<file path="src/rtl/rr_packet_mux_pkg.sv">
// Shared types and default sizes for the round-robin packet multiplexer.
//
// Contents:
//   DEF_NUM_REQ, DEF_DATA_WIDTH, DEF_WDT_CYCLES : default parameter values
//   rr_pmux_state_e                             : packet FSM state
package rr_packet_mux_pkg;

    localparam int unsigned DEF_NUM_REQ    = 4;
    localparam int unsigned DEF_DATA_WIDTH = 64;
    localparam int unsigned DEF_WDT_CYCLES = 256;

    typedef enum logic {
        IDLE,
        LOCKED
    } rr_pmux_state_e;

endpackage

</file>
<file path="src/rtl/round_robin_arbiter.sv">
// Round-robin arbiter with a rotating priority pointer.
//
// The pointer only moves on an actual grant: after source k wins, the search
// for the next grant starts at k+1 (wrapping to 0).
//
// Ports:
//   clk_i    : clock
//   arst_ni  : asynchronous reset, active low (pointer returns to 0)
//   req_i    : per-source request
//   allow_i  : enables granting; when low no grant and no rotation
//   gnt_o    : one-hot grant, or zero
module round_robin_arbiter
    import rr_packet_mux_pkg::*;
#(
    parameter int unsigned NUM_REQ = DEF_NUM_REQ
) (
    input  logic               clk_i,
    input  logic               arst_ni,
    input  logic [NUM_REQ-1:0] req_i,
    input  logic               allow_i,
    output logic [NUM_REQ-1:0] gnt_o
);

    localparam int unsigned IDX_W = $clog2(NUM_REQ);

    logic [IDX_W-1:0] ptr_q, ptr_d;
    logic [IDX_W-1:0] idx;
    logic             found;

    // Search from the pointer upwards; the first requester seen wins.
    always_comb begin
        gnt_o = '0;
        ptr_d = ptr_q;
        idx   = '0;
        found = 1'b0;
        for (int unsigned k = 0; k < NUM_REQ; k++) begin
            idx = IDX_W'((32'(ptr_q) + k) % NUM_REQ);
            if (allow_i && !found && req_i[idx]) begin
                found      = 1'b1;
                gnt_o[idx] = 1'b1;
                ptr_d      = (idx == IDX_W'(NUM_REQ - 1)) ? '0 : idx + 1'b1;
            end
        end
    end

    always_ff @(posedge clk_i or negedge arst_ni) begin
        if (!arst_ni) begin
            ptr_q <= '0;
        end else begin
            ptr_q <= ptr_d;
        end
    end

endmodule

</file>
<file path="src/rtl/rr_packet_mux.sv">
// N-to-1 valid/ready packet multiplexer with round-robin packet-start
// arbitration and a single registered output slot.
//
// A source wins the embedded arbiter on its first beat and then owns the
// output until its last beat has transferred; other sources are held off.
//
// Optional feature (macro RR_PACKET_MUX_WDT_EN): a stall watchdog that aborts
// a lock after WDT_CYCLES cycles without an owner beat and pulses wdt_err_o.
//
// Ports:
//   clk_i, arst_ni : clock, asynchronous active-low reset
//   in_valid_i     : per-source beat valid
//   in_data_i      : per-source payload
//   in_last_i      : per-source last-beat flag
//   in_ready_o     : per-source ready, one-hot or zero
//   out_valid_o    : output beat valid (registered)
//   out_data_o     : output payload (registered)
//   out_last_o     : output last-beat flag (registered)
//   out_src_o      : source index of the current output beat (registered)
//   out_ready_i    : downstream ready
//   wdt_err_o      : watchdog abort pulse (only with RR_PACKET_MUX_WDT_EN)
module rr_packet_mux
    import rr_packet_mux_pkg::*;
#(
    parameter int unsigned NUM_REQ    = DEF_NUM_REQ,
    parameter int unsigned DATA_WIDTH = DEF_DATA_WIDTH,
    parameter int unsigned WDT_CYCLES = DEF_WDT_CYCLES
) (
    input  logic                                clk_i,
    input  logic                                arst_ni,
    input  logic [NUM_REQ-1:0]                  in_valid_i,
    input  logic [NUM_REQ-1:0][DATA_WIDTH-1:0]  in_data_i,
    input  logic [NUM_REQ-1:0]                  in_last_i,
    output logic [NUM_REQ-1:0]                  in_ready_o,
    output logic                                out_valid_o,
    output logic [DATA_WIDTH-1:0]               out_data_o,
    output logic                                out_last_o,
    output logic [$clog2(NUM_REQ)-1:0]          out_src_o,
    input  logic                                out_ready_i
`ifdef RR_PACKET_MUX_WDT_EN
    ,
    output logic                                wdt_err_o
`endif
);

    localparam int unsigned IDX_W = $clog2(NUM_REQ);

    if (NUM_REQ < 2 || WDT_CYCLES == 0) begin : g_bad_params
        $error("rr_packet_mux: NUM_REQ must be >= 2 and WDT_CYCLES >= 1");
    end

    rr_pmux_state_e state_q, state_d;
    logic [IDX_W-1:0] owner_q, owner_d;

    logic                  out_valid_q;
    logic [DATA_WIDTH-1:0] out_data_q;
    logic                  out_last_q;
    logic [IDX_W-1:0]      out_src_q;

    logic               slot_free;
    logic               arb_allow;
    logic [NUM_REQ-1:0] gnt;
    logic [IDX_W-1:0]   gnt_idx;
    logic [NUM_REQ-1:0] in_ready;
    logic [IDX_W-1:0]   sel_idx;
    logic               xfer;
    logic               timeout;

    assign slot_free = ~out_valid_q | out_ready_i;
    // Arbitration only happens at packet starts, so the pointer rotates once
    // per packet and is frozen while a source holds the lock.
    assign arb_allow = (state_q == IDLE) & slot_free;

    round_robin_arbiter #(
        .NUM_REQ (NUM_REQ)
    ) u_arb (
        .clk_i   (clk_i),
        .arst_ni (arst_ni),
        .req_i   (in_valid_i),
        .allow_i (arb_allow),
        .gnt_o   (gnt)
    );

    // One-hot to index encoder for the grant vector.
    always_comb begin
        gnt_idx = '0;
        for (int unsigned i = 0; i < NUM_REQ; i++) begin
            if (gnt[i]) begin
                gnt_idx = gnt_idx | IDX_W'(i);
            end
        end
    end

    always_comb begin
        in_ready = '0;
        if (state_q == IDLE) begin
            in_ready = gnt;
        end else if (slot_free) begin
            in_ready[owner_q] = 1'b1;
        end
    end

    assign sel_idx = (state_q == IDLE) ? gnt_idx : owner_q;
    assign xfer    = |(in_valid_i & in_ready);

`ifdef RR_PACKET_MUX_WDT_EN
    localparam int unsigned CNT_W = $clog2(WDT_CYCLES + 1);

    logic [CNT_W-1:0] wdt_cnt_q, wdt_cnt_d;
    logic             wdt_err_q;

    // Counts silent owner cycles; the WDT_CYCLES-th one aborts the lock.
    always_comb begin
        wdt_cnt_d = '0;
        timeout   = 1'b0;
        if (state_q == LOCKED && !in_valid_i[owner_q]) begin
            if (wdt_cnt_q == CNT_W'(WDT_CYCLES - 1)) begin
                timeout = 1'b1;
            end else begin
                wdt_cnt_d = wdt_cnt_q + 1'b1;
            end
        end
    end

    always_ff @(posedge clk_i or negedge arst_ni) begin
        if (!arst_ni) begin
            wdt_cnt_q <= '0;
            wdt_err_q <= 1'b0;
        end else begin
            wdt_cnt_q <= wdt_cnt_d;
            wdt_err_q <= timeout;
        end
    end

    assign wdt_err_o = wdt_err_q;
`else
    assign timeout = 1'b0;
`endif

    always_comb begin
        state_d = state_q;
        owner_d = owner_q;
        case (state_q)
            IDLE: begin
                if (xfer) begin
                    owner_d = gnt_idx;
                    // Single-beat packets leave the FSM free to arbitrate again.
                    if (!in_last_i[gnt_idx]) begin
                        state_d = LOCKED;
                    end
                end
            end
            LOCKED: begin
                if (xfer && in_last_i[owner_q]) begin
                    state_d = IDLE;
                end else if (timeout) begin
                    state_d = IDLE;
                end
            end
            default: state_d = IDLE;
        endcase
    end

    always_ff @(posedge clk_i or negedge arst_ni) begin
        if (!arst_ni) begin
            state_q <= IDLE;
            owner_q <= '0;
        end else begin
            state_q <= state_d;
            owner_q <= owner_d;
        end
    end

    always_ff @(posedge clk_i or negedge arst_ni) begin
        if (!arst_ni) begin
            out_valid_q <= 1'b0;
            out_data_q  <= '0;
            out_last_q  <= 1'b0;
            out_src_q   <= '0;
        end else if (xfer) begin
            out_valid_q <= 1'b1;
            out_data_q  <= in_data_i[sel_idx];
            out_last_q  <= in_last_i[sel_idx];
            out_src_q   <= sel_idx;
        end else if (out_ready_i) begin
            out_valid_q <= 1'b0;
        end
    end

    assign in_ready_o  = in_ready;
    assign out_valid_o = out_valid_q;
    assign out_data_o  = out_data_q;
    assign out_last_o  = out_last_q;
    assign out_src_o   = out_src_q;

endmodule

</file>
<file path="config.mk">
export PLATFORM = asap7
export DESIGN_NAME = rr_packet_mux
export DESIGN_NICKNAME = d
export VERILOG_FILES = /design/src/rtl/rr_packet_mux_pkg.sv /design/src/rtl/round_robin_arbiter.sv /design/src/rtl/rr_packet_mux.sv
export SDC_FILE = /design/constraint.sdc
export NUM_CORES = 1
export LEC_CHECK = 0
export BUFFER_PORTS_ARGS = -buffer_cell BUFx2_ASAP7_75t_R
export CELL_PAD_IN_SITES_DETAIL_PLACEMENT = 1
export CELL_PAD_IN_SITES_GLOBAL_PLACEMENT = 1
export CORE_MARGIN = 1.2
export CORE_UTILIZATION = 40
export CORNER = BC
export DETAILED_ROUTE_END_ITERATION = 10
export GPL_TIMING_DRIVEN = 1
export PLACE_DENSITY = 0.95
export SYNTH_ARGS = -nofsm -noshare
export SYNTH_HDL_FRONTEND = slang
export SYNTH_HIERARCHICAL = 1
export SYNTH_MINIMUM_KEEP_SIZE = 0
export SYNTH_SLANG_ARGS = --single-unit
</file>
<file path="constraint.sdc">
# times in ps, capacitances in fF
create_clock -name clk_i -period 790 [get_ports clk_i]
set_input_delay 0 -clock clk_i [delete_from_list [all_inputs] [get_ports clk_i]]
set_output_delay 0 -clock clk_i [all_outputs]
set_load 0.5 [all_outputs]
</file>
==> impl_metrics.py, run 1 <==
metrics = {
    "run_status": {
        "outcome": "finished clean",
    },
    "timing": {
        "hold_viol": 0,
        "setup-tns-final_ps": 0,
        "slew-limit-headroom_pct": 20.3,
        "worst_slew_pin_slew_ps": 255,
        "fin_crit_ps": 600,
        "period_share_pct": 76.0,
        "finalSetupViolations": 0,
        "whs_ps": 4.88,
        "fmax_mhz": 1670,
        "finClkSkew_ps": 3.91,
        "drv_slew": 0,
        "rsz0062_at_grt": "false",
    },
    "yosys": {
        "async_flop_share_pct": 100,
        "ys_seq_area_share_pct": 28.6,
        "ys.flop_type": "DFFASRHQNx1",
        "yosysTopAreaCell": "DFFASRHQNx1",
        "synth_top_cell_area_share_pct": 28.6,
        "yosysWarnings": 33,
        "synthDistinctLibCells": 35,
        "ys_seq_elements": 73,
        "ys_top_cells_by_area": "DFFASRHQNx1 29%, AO31x2 16%, AO221x1 10%",
        "syn_avg_cell_area_um2": 0.134,
        "synth_area_um2": 96.6,
        "synth_cells": 721,
    },
    "setup_path": {
        "cp_cell_sequence": "INVx2, AO21x1, AND3x1, OA211x2, AO21x1, OA21x2, NOR2x1, NAND2x2, BUFx3, NAND2x2, BUFx6f, AO21x1, BUFx2, AO31x2, BUFx2",
        "cp-start-kind": "register",
        "end_kind": "register",
        "slowest_stage": "NAND2x2",
        "critPathKind": "register to register",
        "cp.arrival_ps": 637,
        "required_ps": 827,
        "cp_max_fo": 81,
        "crit_path_max_incr_delay_ps": 122,
        "path_common_cell": "AO21x1",
    },
    "detailed_routing": {
        "drt_iter0_drc": 379,
        "wl_m3_um": 2420,
        "drt-pass1-iter-count": 4,
        "vias": 11600,
        "detail-route-antenna-nets": 0,
        "route.detailed.drc": 0,
        "wl_per_cell_um": 3.07,
        "route.m4.wl_um": 504,
        "wl_m2_um": 1320,
        "wirelength_um": 4680,
        "avgViaCountPerCell": 7.63,
    },
    "clocking": {
        "cts_made_buffers": 9,
        "cts_sinks": 73,
        "post-cts-setup-buffers": 0,
        "cts_tree": "built",
        "cts_max_path_buffers": 2,
        "post_cts_resized": 0,
        "cts_max_level": 3,
        "clk_latency_ps": 49,
        "cts_hold_buf": 238,
        "root_buffer": "BUFx4",
        "clkSlewWorstSetupHoldPaths_ps": 21,
    },
    "final_layout": {
        "fillerInstances": 2009,
        "drive_gt1_share_pct": 61.3,
        "area_growth_pct": 54.0,
        "fin_util_pct": 62.4,
        "n_antenna_cell": 0,
        "fin_cells": 1524,
        "nNetsFinal": 1672,
    },
    "flow_run": {
        "drv_cap": 0,
    },
    "min_path": {
        "hp-class": "input port to register",
    },
    "placed_design": {
        "dp_cells": 1171,
        "io_buffers": 338,
        "place_hpwl_um": 2440,
        "place_congestion": 0.597,
    },
    "floorplan": {
        "pin_count": 339,
        "coreArea_um2": 239,
        "dieHeight_um": 17.9,
        "die_w_um": 17.9,
        "fp.dieArea_um2": 322,
        "initial_utilization_pct": 40.5,
        "rows": 57,
    },
    "grt": {
        "grt_pass1_wl_um": 6000,
        "grt_pass1_vias": 10500,
        "grt_max_degree": 82,
        "grtUsageTotal_pct": 14.8,
        "grt-ovfl-total": 0,
    },
}
-- layer usage --
metal	GRT usage, %	share of wire [%]	vias up
M6	0	0	0
M3	31.7	52	1175
M4	4.06	11	340
M2	27.9	28	6137
M1	-	-	3977
M5	8.68	9.2	0
M7	0	0	-
-- sequential cells by signal, indices dropped and copies added, names as in the netlist --
register and flops:
out_data_o 64, out_src_o 2, owner_q 2, u_arb/ptr_q 2
out_last_o 1, out_valid_o 1, state_q 1
-- Yosys cell counts, types with 2 or more instances --
master,n
AND2x2,74
AND3x1,8
AND4x1,2
AND5x1,3
AO21x1,77
AO221x1,66
AO22x1,3
AO31x2,65
AO32x1,69
AOI21x1,3
AOI22x1,2
BUFx2,64
BUFx3,16
BUFx6f,2
DFFASRHQNx1,73
INVx1,78
NAND2x1,10
NOR2x1,69
OA211x2,4
OA21x2,8
OAI21x1,4
OR2x2,2
OR3x1,5
OR5x1,2
TIEHIx1,2
-- cells by family (layout without fill, tap and decap cells) --
family | count (synthesis) | count (layout) | synth area share [%]
AO/OA/AOI/OAI | 303 | 303 | 44.1
buffers and inverters | 163 | 781 | 10.4
other | 2 | 73 | 0.0906
XOR/XNOR | 2 | 2 | 0.347
flip-flops | 73 | 73 | 28.6
AND/OR/NAND/NOR | 178 | 178 | 16.5
-- final cells by class --
| type | count | area [µm²] | share of cell area, % |
|---|---|---|---|
| Multi-Input combinational cell | 483 | 59.0 | 39.7 |
| Timing Repair Buffer | 685 | 50.2 | 33.7 |
| Sequential cell | 73 | 27.7 | 18.6 |
| Inverter | 80 | 3.54 | 2.38 |
| Tap cell | 114 | 3.32 | 2.23 |
| Tie cell | 73 | 3.19 | 2.15 |
| Clock buffer | 11 | 1.39 | 0.931 |
| Clock inverter | 5 | 0.437 | 0.294 |
-- critical path: cells and delay by family (launching register included) --
family	cells	cell delay [ps]
DFF	1	79
buffers and inverters	5	150
and+or+nand+nor	4	166
AOI/OAI and AO/OA	6	135
-- stage by stage --
step / setup slack (ps) / cell area [µm²]
floorplan: 438 / 99.7
global placement: 263 / 122
detailed placement: 261 / 122
CTS: 244 / 142
global route: 173 / 149
finish: 190 / 149
-- placed cells by master (no fill, tap or decap), drive strengths merged, types with 3 or more instances in the layout --
master	instances
DFFASRHQN	73
AND3	8
AO221	66
NAND2	10
OA21	8
AOI21	3
OAI21	4
AO21	78
NOR2	69
AND5	3
BUF	696
AO22	4
AND2	75
OA211	4
AO31	65
AO32	69
INV	85
OR3	5
TIEHI	73
-- worst paths after layout --
path                                            start                         end  slack, ps  depth (start not counted)
setup / recovery           u_arb/ptr_q[0]$_DFFE_PN0P_  out_data_o[49]$_DFFE_PN0P_        190                         15
max in group asynchronous                     arst_ni  out_data_o[27]$_DFFE_PN0P_        740                          5
hold / removal                         in_data_i[210]  out_data_o[18]$_DFFE_PN0P_          5                          5
min in group asynchronous                     arst_ni  out_data_o[26]$_DFFE_PN0P_         14                          5
hold reg to reg              out_src_o[0]$_DFFE_PN0P_    out_src_o[0]$_DFFE_PN0P_         49                          2
setup reg to reg           u_arb/ptr_q[0]$_DFFE_PN0P_  out_data_o[49]$_DFFE_PN0P_        190                         15
Power of run 1 is not shown: default switching activity piles up to over one toggle a cycle in this logic, so the estimate is an artifact.
==> run 2: changes to the inputs <==
CORE_UTILIZATION = 37   (was 40)
PLACE_DENSITY = 0.89   (was 0.95)
clock period = 590 ps   (was 790 ps; I/O delays follow)
==> run 2 against run 1 <==
  * The flow now finishes with violations (hold timing)
  * Die area rose by 7.0%
  * Hold slack got worse by 5.1 ps
  * Global-route usage fell by 1.0 points
  * Utilization fell by 4.1 points
  * Final cell count rose by 0.59%
  * Via count fell by 2.5%
  * Non-clock buffer count rose by 5
  * Clock-buffer cell count rose by 1
  * Wire length fell by 5.0%
  * Setup slack got worse by 83 ps
  * Register-to-register slack got worse by 83 ps
  * Design area rose by 0.41%
  * Critical endpoint is now out_data_o[7]$_DFFE_PN0P_
==> impl_metrics.py, run 2 (synthesized netlist as in run 1, its figures left out) <==
metrics = {
    "timing": {
        "finClkSkew_ps": 3.59,
        "drv_slew": 0,
        "hold_viol": 1,
        "slew-limit-headroom_pct": 43.6,
        "whs_ps": -0.253,
        "worst_slew_pin_slew_ps": 180,
        "rsz0062_at_grt": "false",
        "period_share_pct": 81.9,
        "setup-tns-final_ps": 0,
        "fmax_mhz": 2070,
        "fin_crit_ps": 483,
        "finalSetupViolations": 0,
    },
    "clocking": {
        "post-cts-setup-buffers": 0,
        "cts_made_buffers": 9,
        "cts_tree": "built",
        "root_buffer": "BUFx4",
        "cts_max_level": 3,
        "cts_max_path_buffers": 2,
        "clkSlewWorstSetupHoldPaths_ps": 19,
        "clk_latency_ps": 48,
        "cts_sinks": 73,
    },
    "grt": {
        "grtUsagem2_pct": 27.1,
        "grt-ovfl-total": 0,
        "grt_pass1_vias": 10500,
        "grtUsageTotal_pct": 13.8,
        "grt_max_degree": 132,
        "use_m3_pct": 28.6,
        "grt-busiest-layer": "M3",
        "grt_pass1_wl_um": 5960,
        "use_m4_pct": 3.85,
    },
    "final_layout": {
        "n_antenna_cell": 0,
        "largest_reg_flops": 64,
        "fin_area_um2": 149,
        "layout_commonest_cell": "BUFx2",
        "drive_gt1_share_pct": 61.4,
        "final_cell_mix": "675 x BUFx2, 78 x INVx1, 77 x AO21x1",
        "area_growth_pct": 54.6,
        "nNetsFinal": 1677,
    },
    "setup_path": {
        "cp_num_buf_inv": 3,
        "cpLargestDelayFamily": "compound AO/OA/AOI/OAI gates",
        "slowest_stage": "OR5x2",
        "cp_max_fo": 31,
        "cp.arrival_ps": 519,
        "critPathKind": "register to register",
        "cp-start-kind": "register",
        "crit_path_max_incr_delay_ps": 84,
        "ff2ff_setup_slack_ps": 107,
        "required_ps": 625,
        "end_kind": "register",
        "cp_cell_sequence": "INVx2, AO21x1, AND3x1, OA211x2, AO21x1, OA21x2, AO22x1, OA21x2, OR5x2, BUFx6f, NOR2x1, AO31x2, BUFx2",
    },
    "detailed_routing": {
        "wirelength_um": 4440,
        "detail-route-antenna-nets": 0,
        "avgViaCountPerCell": 7.40,
        "wl_per_cell_um": 2.90,
        "drt-pass1-iter-count": 4,
        "vias": 11300,
        "drt_iter0_drc": 370,
        "route.detailed.drc": 0,
    },
    "run_status": {
        "outcome": "complete, but fails checks",
        "violations": "hold timing",
    },
    "floorplan": {
        "dieHeight_um": 18.6,
        "pin_count": 339,
        "coreArea_um2": 256,
        "rows": 59,
        "initial_utilization_pct": 37.7,
        "fp.dieArea_um2": 344,
        "die_w_um": 18.6,
    },
    "placed_design": {
        "place_hpwl_um": 2460,
        "place_congestion": 0.574,
        "placed_area_um2": 123,
        "io_buffers": 338,
    },
    "min_path": {
        "hp-class": "input port to asynchronous set/reset pin",
    },
    "flow_run": {
        "drv_cap": 0,
    },
}
-- run 2: cell count changes in the layout (fill, tap and decap cells not counted), sizes merged --
cell  before  now
BUF      696  702
INV       85   84
-- run 2: metrics by stage --
stage	std cells	setup WS, ps	utilization [%]	hold WS [ps]
3_3_place_gp	1182	146	48.1	24.5
2_1_floorplan	792	238	-	-16.9
5_1_grt	1533	96.3	58.3	0.836
4_1_cts	1440	122	55.6	-22.0
3_5_place_dp	1182	137	48.1	24.2
6_report	1533	107	58.3	-0.253
-- run 2: layout make-up --
class	count	area, µm²
multi-input combinational	483	59.0
sequential	73	27.7
inverter	80	3.54
tie	73	3.19
clock buffer	12	1.30
tap	118	3.44
timing repair buffer	690	50.9
clock inverter	4	0.321
fill	2063	107
-- run 2: layer usage --
layer  part of all wire [%]  wire, µm
M4                       11       478
M3                       50      2230
M6                        0         0
M2                       30      1330
M7                        0         0
M5                      9.1       406
-- run 2: worst min-delay path, delay by kind of cell --
family	cells	cell delay [ps]
buffers and inverters	4	75
-- run 2: worst paths after layout --
check	endpoint	startpoint	cells after the start
min reg2reg	out_src_o[1]$_DFFE_PN0P_	out_src_o[1]$_DFFE_PN0P_	2
min	out_data_o[23]$_DFFE_PN0P_	arst_ni	4
min in group clk_i	out_data_o[7]$_DFFE_PN0P_	in_data_i[135]	4
max in group asynchronous	out_data_o[36]$_DFFE_PN0P_	arst_ni	4
max reg2reg	out_data_o[7]$_DFFE_PN0P_	u_arb/ptr_q[0]$_DFFE_PN0P_	13
max	out_data_o[7]$_DFFE_PN0P_	u_arb/ptr_q[0]$_DFFE_PN0P_	13
-- run 2: timing repair --
| item | CTS | global route |
|---|---|---|
| hold buffers | 242 | 93 |
| resized for setup | 0 | 0 |
| endpoints found under the hold margin | 101 | 65 |
Power of run 2 is left out for the same reason.
==> run 3: changes to the inputs <==
clock period = 500 ps   (was 590 ps; I/O delays follow)
==> run 3 against run 2 <==
  * The flow now finishes without violations
  * Maximum frequency increased by 5.0%
  * Clock-buffer cell count grew 2
  * Wire length fell by 0.88%
  * Die area unchanged
  * Setup slack got worse by 67 ps
  * Sequential share of layout area is 0.058 points lower
  * Utilization increased by 0.18 points
==> impl_metrics.py, run 3 (synthesized netlist as in run 1, its figures left out) <==
metrics = {
    "placed_design": {
        "io_buffers": 338,
        "place_congestion": 0.562,
        "place_hpwl_um": 2480,
    },
    "grt": {
        "grt-ovfl-total": 0,
        "grt_pass1_vias": 10500,
        "grt_pass1_wl_um": 5880,
        "grt_max_degree": 132,
        "grtUsageTotal_pct": 13.5,
    },
    "setup_path": {
        "slowest_stage": "DFFASRHQNx1",
        "cp_cell_sequence": "INVx2, AO21x1, AND3x1, OA211x2, AO21x1, OA21x2, NOR2x1, NAND2x2, BUFx6f, AO32x1, AO21x1, BUFx2, AO31x2, BUFx2",
        "cp_max_fo": 91,
        "crit_path_max_incr_delay_ps": 78,
        "cp-start-kind": "register",
        "path_common_cell": "AO21x1",
        "critPathKind": "register to register",
        "end_kind": "register",
        "required_ps": 544,
        "cp.arrival_ps": 504,
    },
    "timing": {
        "setup-tns-final_ps": 0,
        "slew-limit-headroom_pct": 31.5,
        "hold_viol": 0,
        "drv_slew": 0,
        "finClkSkew_ps": 2.89,
        "rsz0062_at_grt": "false",
        "fmax_mhz": 2170,
        "period_share_pct": 92.1,
        "finalSetupViolations": 0,
        "worst_slew_pin_slew_ps": 219,
        "fin_crit_ps": 460,
    },
    "floorplan": {
        "coreArea_um2": 256,
        "die_w_um": 18.6,
        "dieHeight_um": 18.6,
        "pin_count": 339,
        "rows": 59,
        "fp.dieArea_um2": 344,
        "initial_utilization_pct": 37.7,
    },
    "final_layout": {
        "n_antenna_cell": 0,
        "final_cell_mix": "676 x BUFx2, 78 x INVx1, 77 x AO21x1",
        "nNetsFinal": 1680,
        "layout_commonest_cell": "BUFx2",
        "largest_reg_flops": 64,
        "area_growth_pct": 55.1,
        "drive_gt1_share_pct": 61.5,
    },
    "detailed_routing": {
        "wirelength_um": 4400,
        "drt-pass1-iter-count": 4,
        "vias": 11400,
        "route.detailed.drc": 0,
        "wl_per_cell_um": 2.87,
        "detail-route-antenna-nets": 0,
        "drt_iter0_drc": 366,
        "avgViaCountPerCell": 7.40,
    },
    "clocking": {
        "cts_tree": "built",
        "cts_max_level": 3,
        "cts_sinks": 73,
        "root_buffer": "BUFx4",
        "cts_made_buffers": 9,
        "post_cts_resized": 0,
        "clkSlewWorstSetupHoldPaths_ps": 19,
        "cts_max_path_buffers": 2,
        "clk_latency_ps": 48,
    },
    "min_path": {
        "hp-class": "input port to register",
    },
    "flow_run": {
        "drv_cap": 0,
    },
    "run_status": {
        "outcome": "finished clean",
    },
}
==> run 3: cell count changes in the layout (fill, tap and decap cells not counted) <==
cell and change:
BUFx2 +1, BUFx12 +2, INVx4 -2, INVx3 -1
BUFx3 +2
==> run 3: worst paths after layout <==
check,startpoint,end,slack (ps),cells past startpoint
worst max-delay path,u_arb/ptr_q[0]$_DFFE_PN0P_,out_data_o[9]$_DFFE_PN0P_,40,14
worst min-delay path,in_data_i[173],out_data_o[45]$_DFFE_PN0P_,6,5
worst max register to register,u_arb/ptr_q[0]$_DFFE_PN0P_,out_data_o[9]$_DFFE_PN0P_,40,14
worst min register to register,out_src_o[1]$_DFFE_PN0P_,out_src_o[1]$_DFFE_PN0P_,49,2
max in group asynchronous,arst_ni,out_data_o[27]$_DFFE_PN0P_,455,4
min in group asynchronous,arst_ni,out_data_o[38]$_DFFE_PN0P_,8,4
==> run 3: repair_timing <==
item                                   CTS  global route
hold buffers                           242            94
endpoints found under the hold margin  102            66
setup buffers                            0             0
==> run 3: stage by stage <==
stage | util [%] | std cells | hold WS (ps) | cell area [µm²] | setup WS [ps]
after floorplan | - | 792 | -16.9 | 99.7 | 148
after detailed placement | 48.2 | 1184 | 22.8 | 124 | 73.0
final | 58.5 | 1535 | 5.74 | 150 | 39.5
after global placement | 48.2 | 1184 | 22.5 | 124 | 81.0
after global routing | 58.5 | 1535 | 3.28 | 150 | 35.4
after CTS | 55.8 | 1441 | -21.2 | 143 | 57.7
==> run 3: critical path: cells and delay by family (launching register included) <==
family | cells | cell delay, ps
flip-flops | 1 | 78
AND/OR/NAND/NOR | 3 | 49
buffers and inverters | 4 | 82
AO/OA/AOI/OAI | 7 | 179
==> run 3: cell type report <==
type / instances / area (µm²)
Tie cell: 73 / 3.19
Tap cell: 118 / 3.44
Clock buffer: 14 / 1.76
Fill cell: 2061 / 106
Inverter: 80 / 3.54
Clock inverter: 1 / 0.0729
Sequential cell: 73 / 27.7
Timing Repair Buffer: 693 / 51.1
Multi-Input combinational cell: 483 / 59.0
==> run 3: routing by layer <==
metal	track usage [%]	wire [µm]
M4	4.53	477
M5	6.81	397
M7	0	0
M3	28.4	2240
M2	26.4	1290
M6	0	0
Power of run 3 is left out for the same reason.
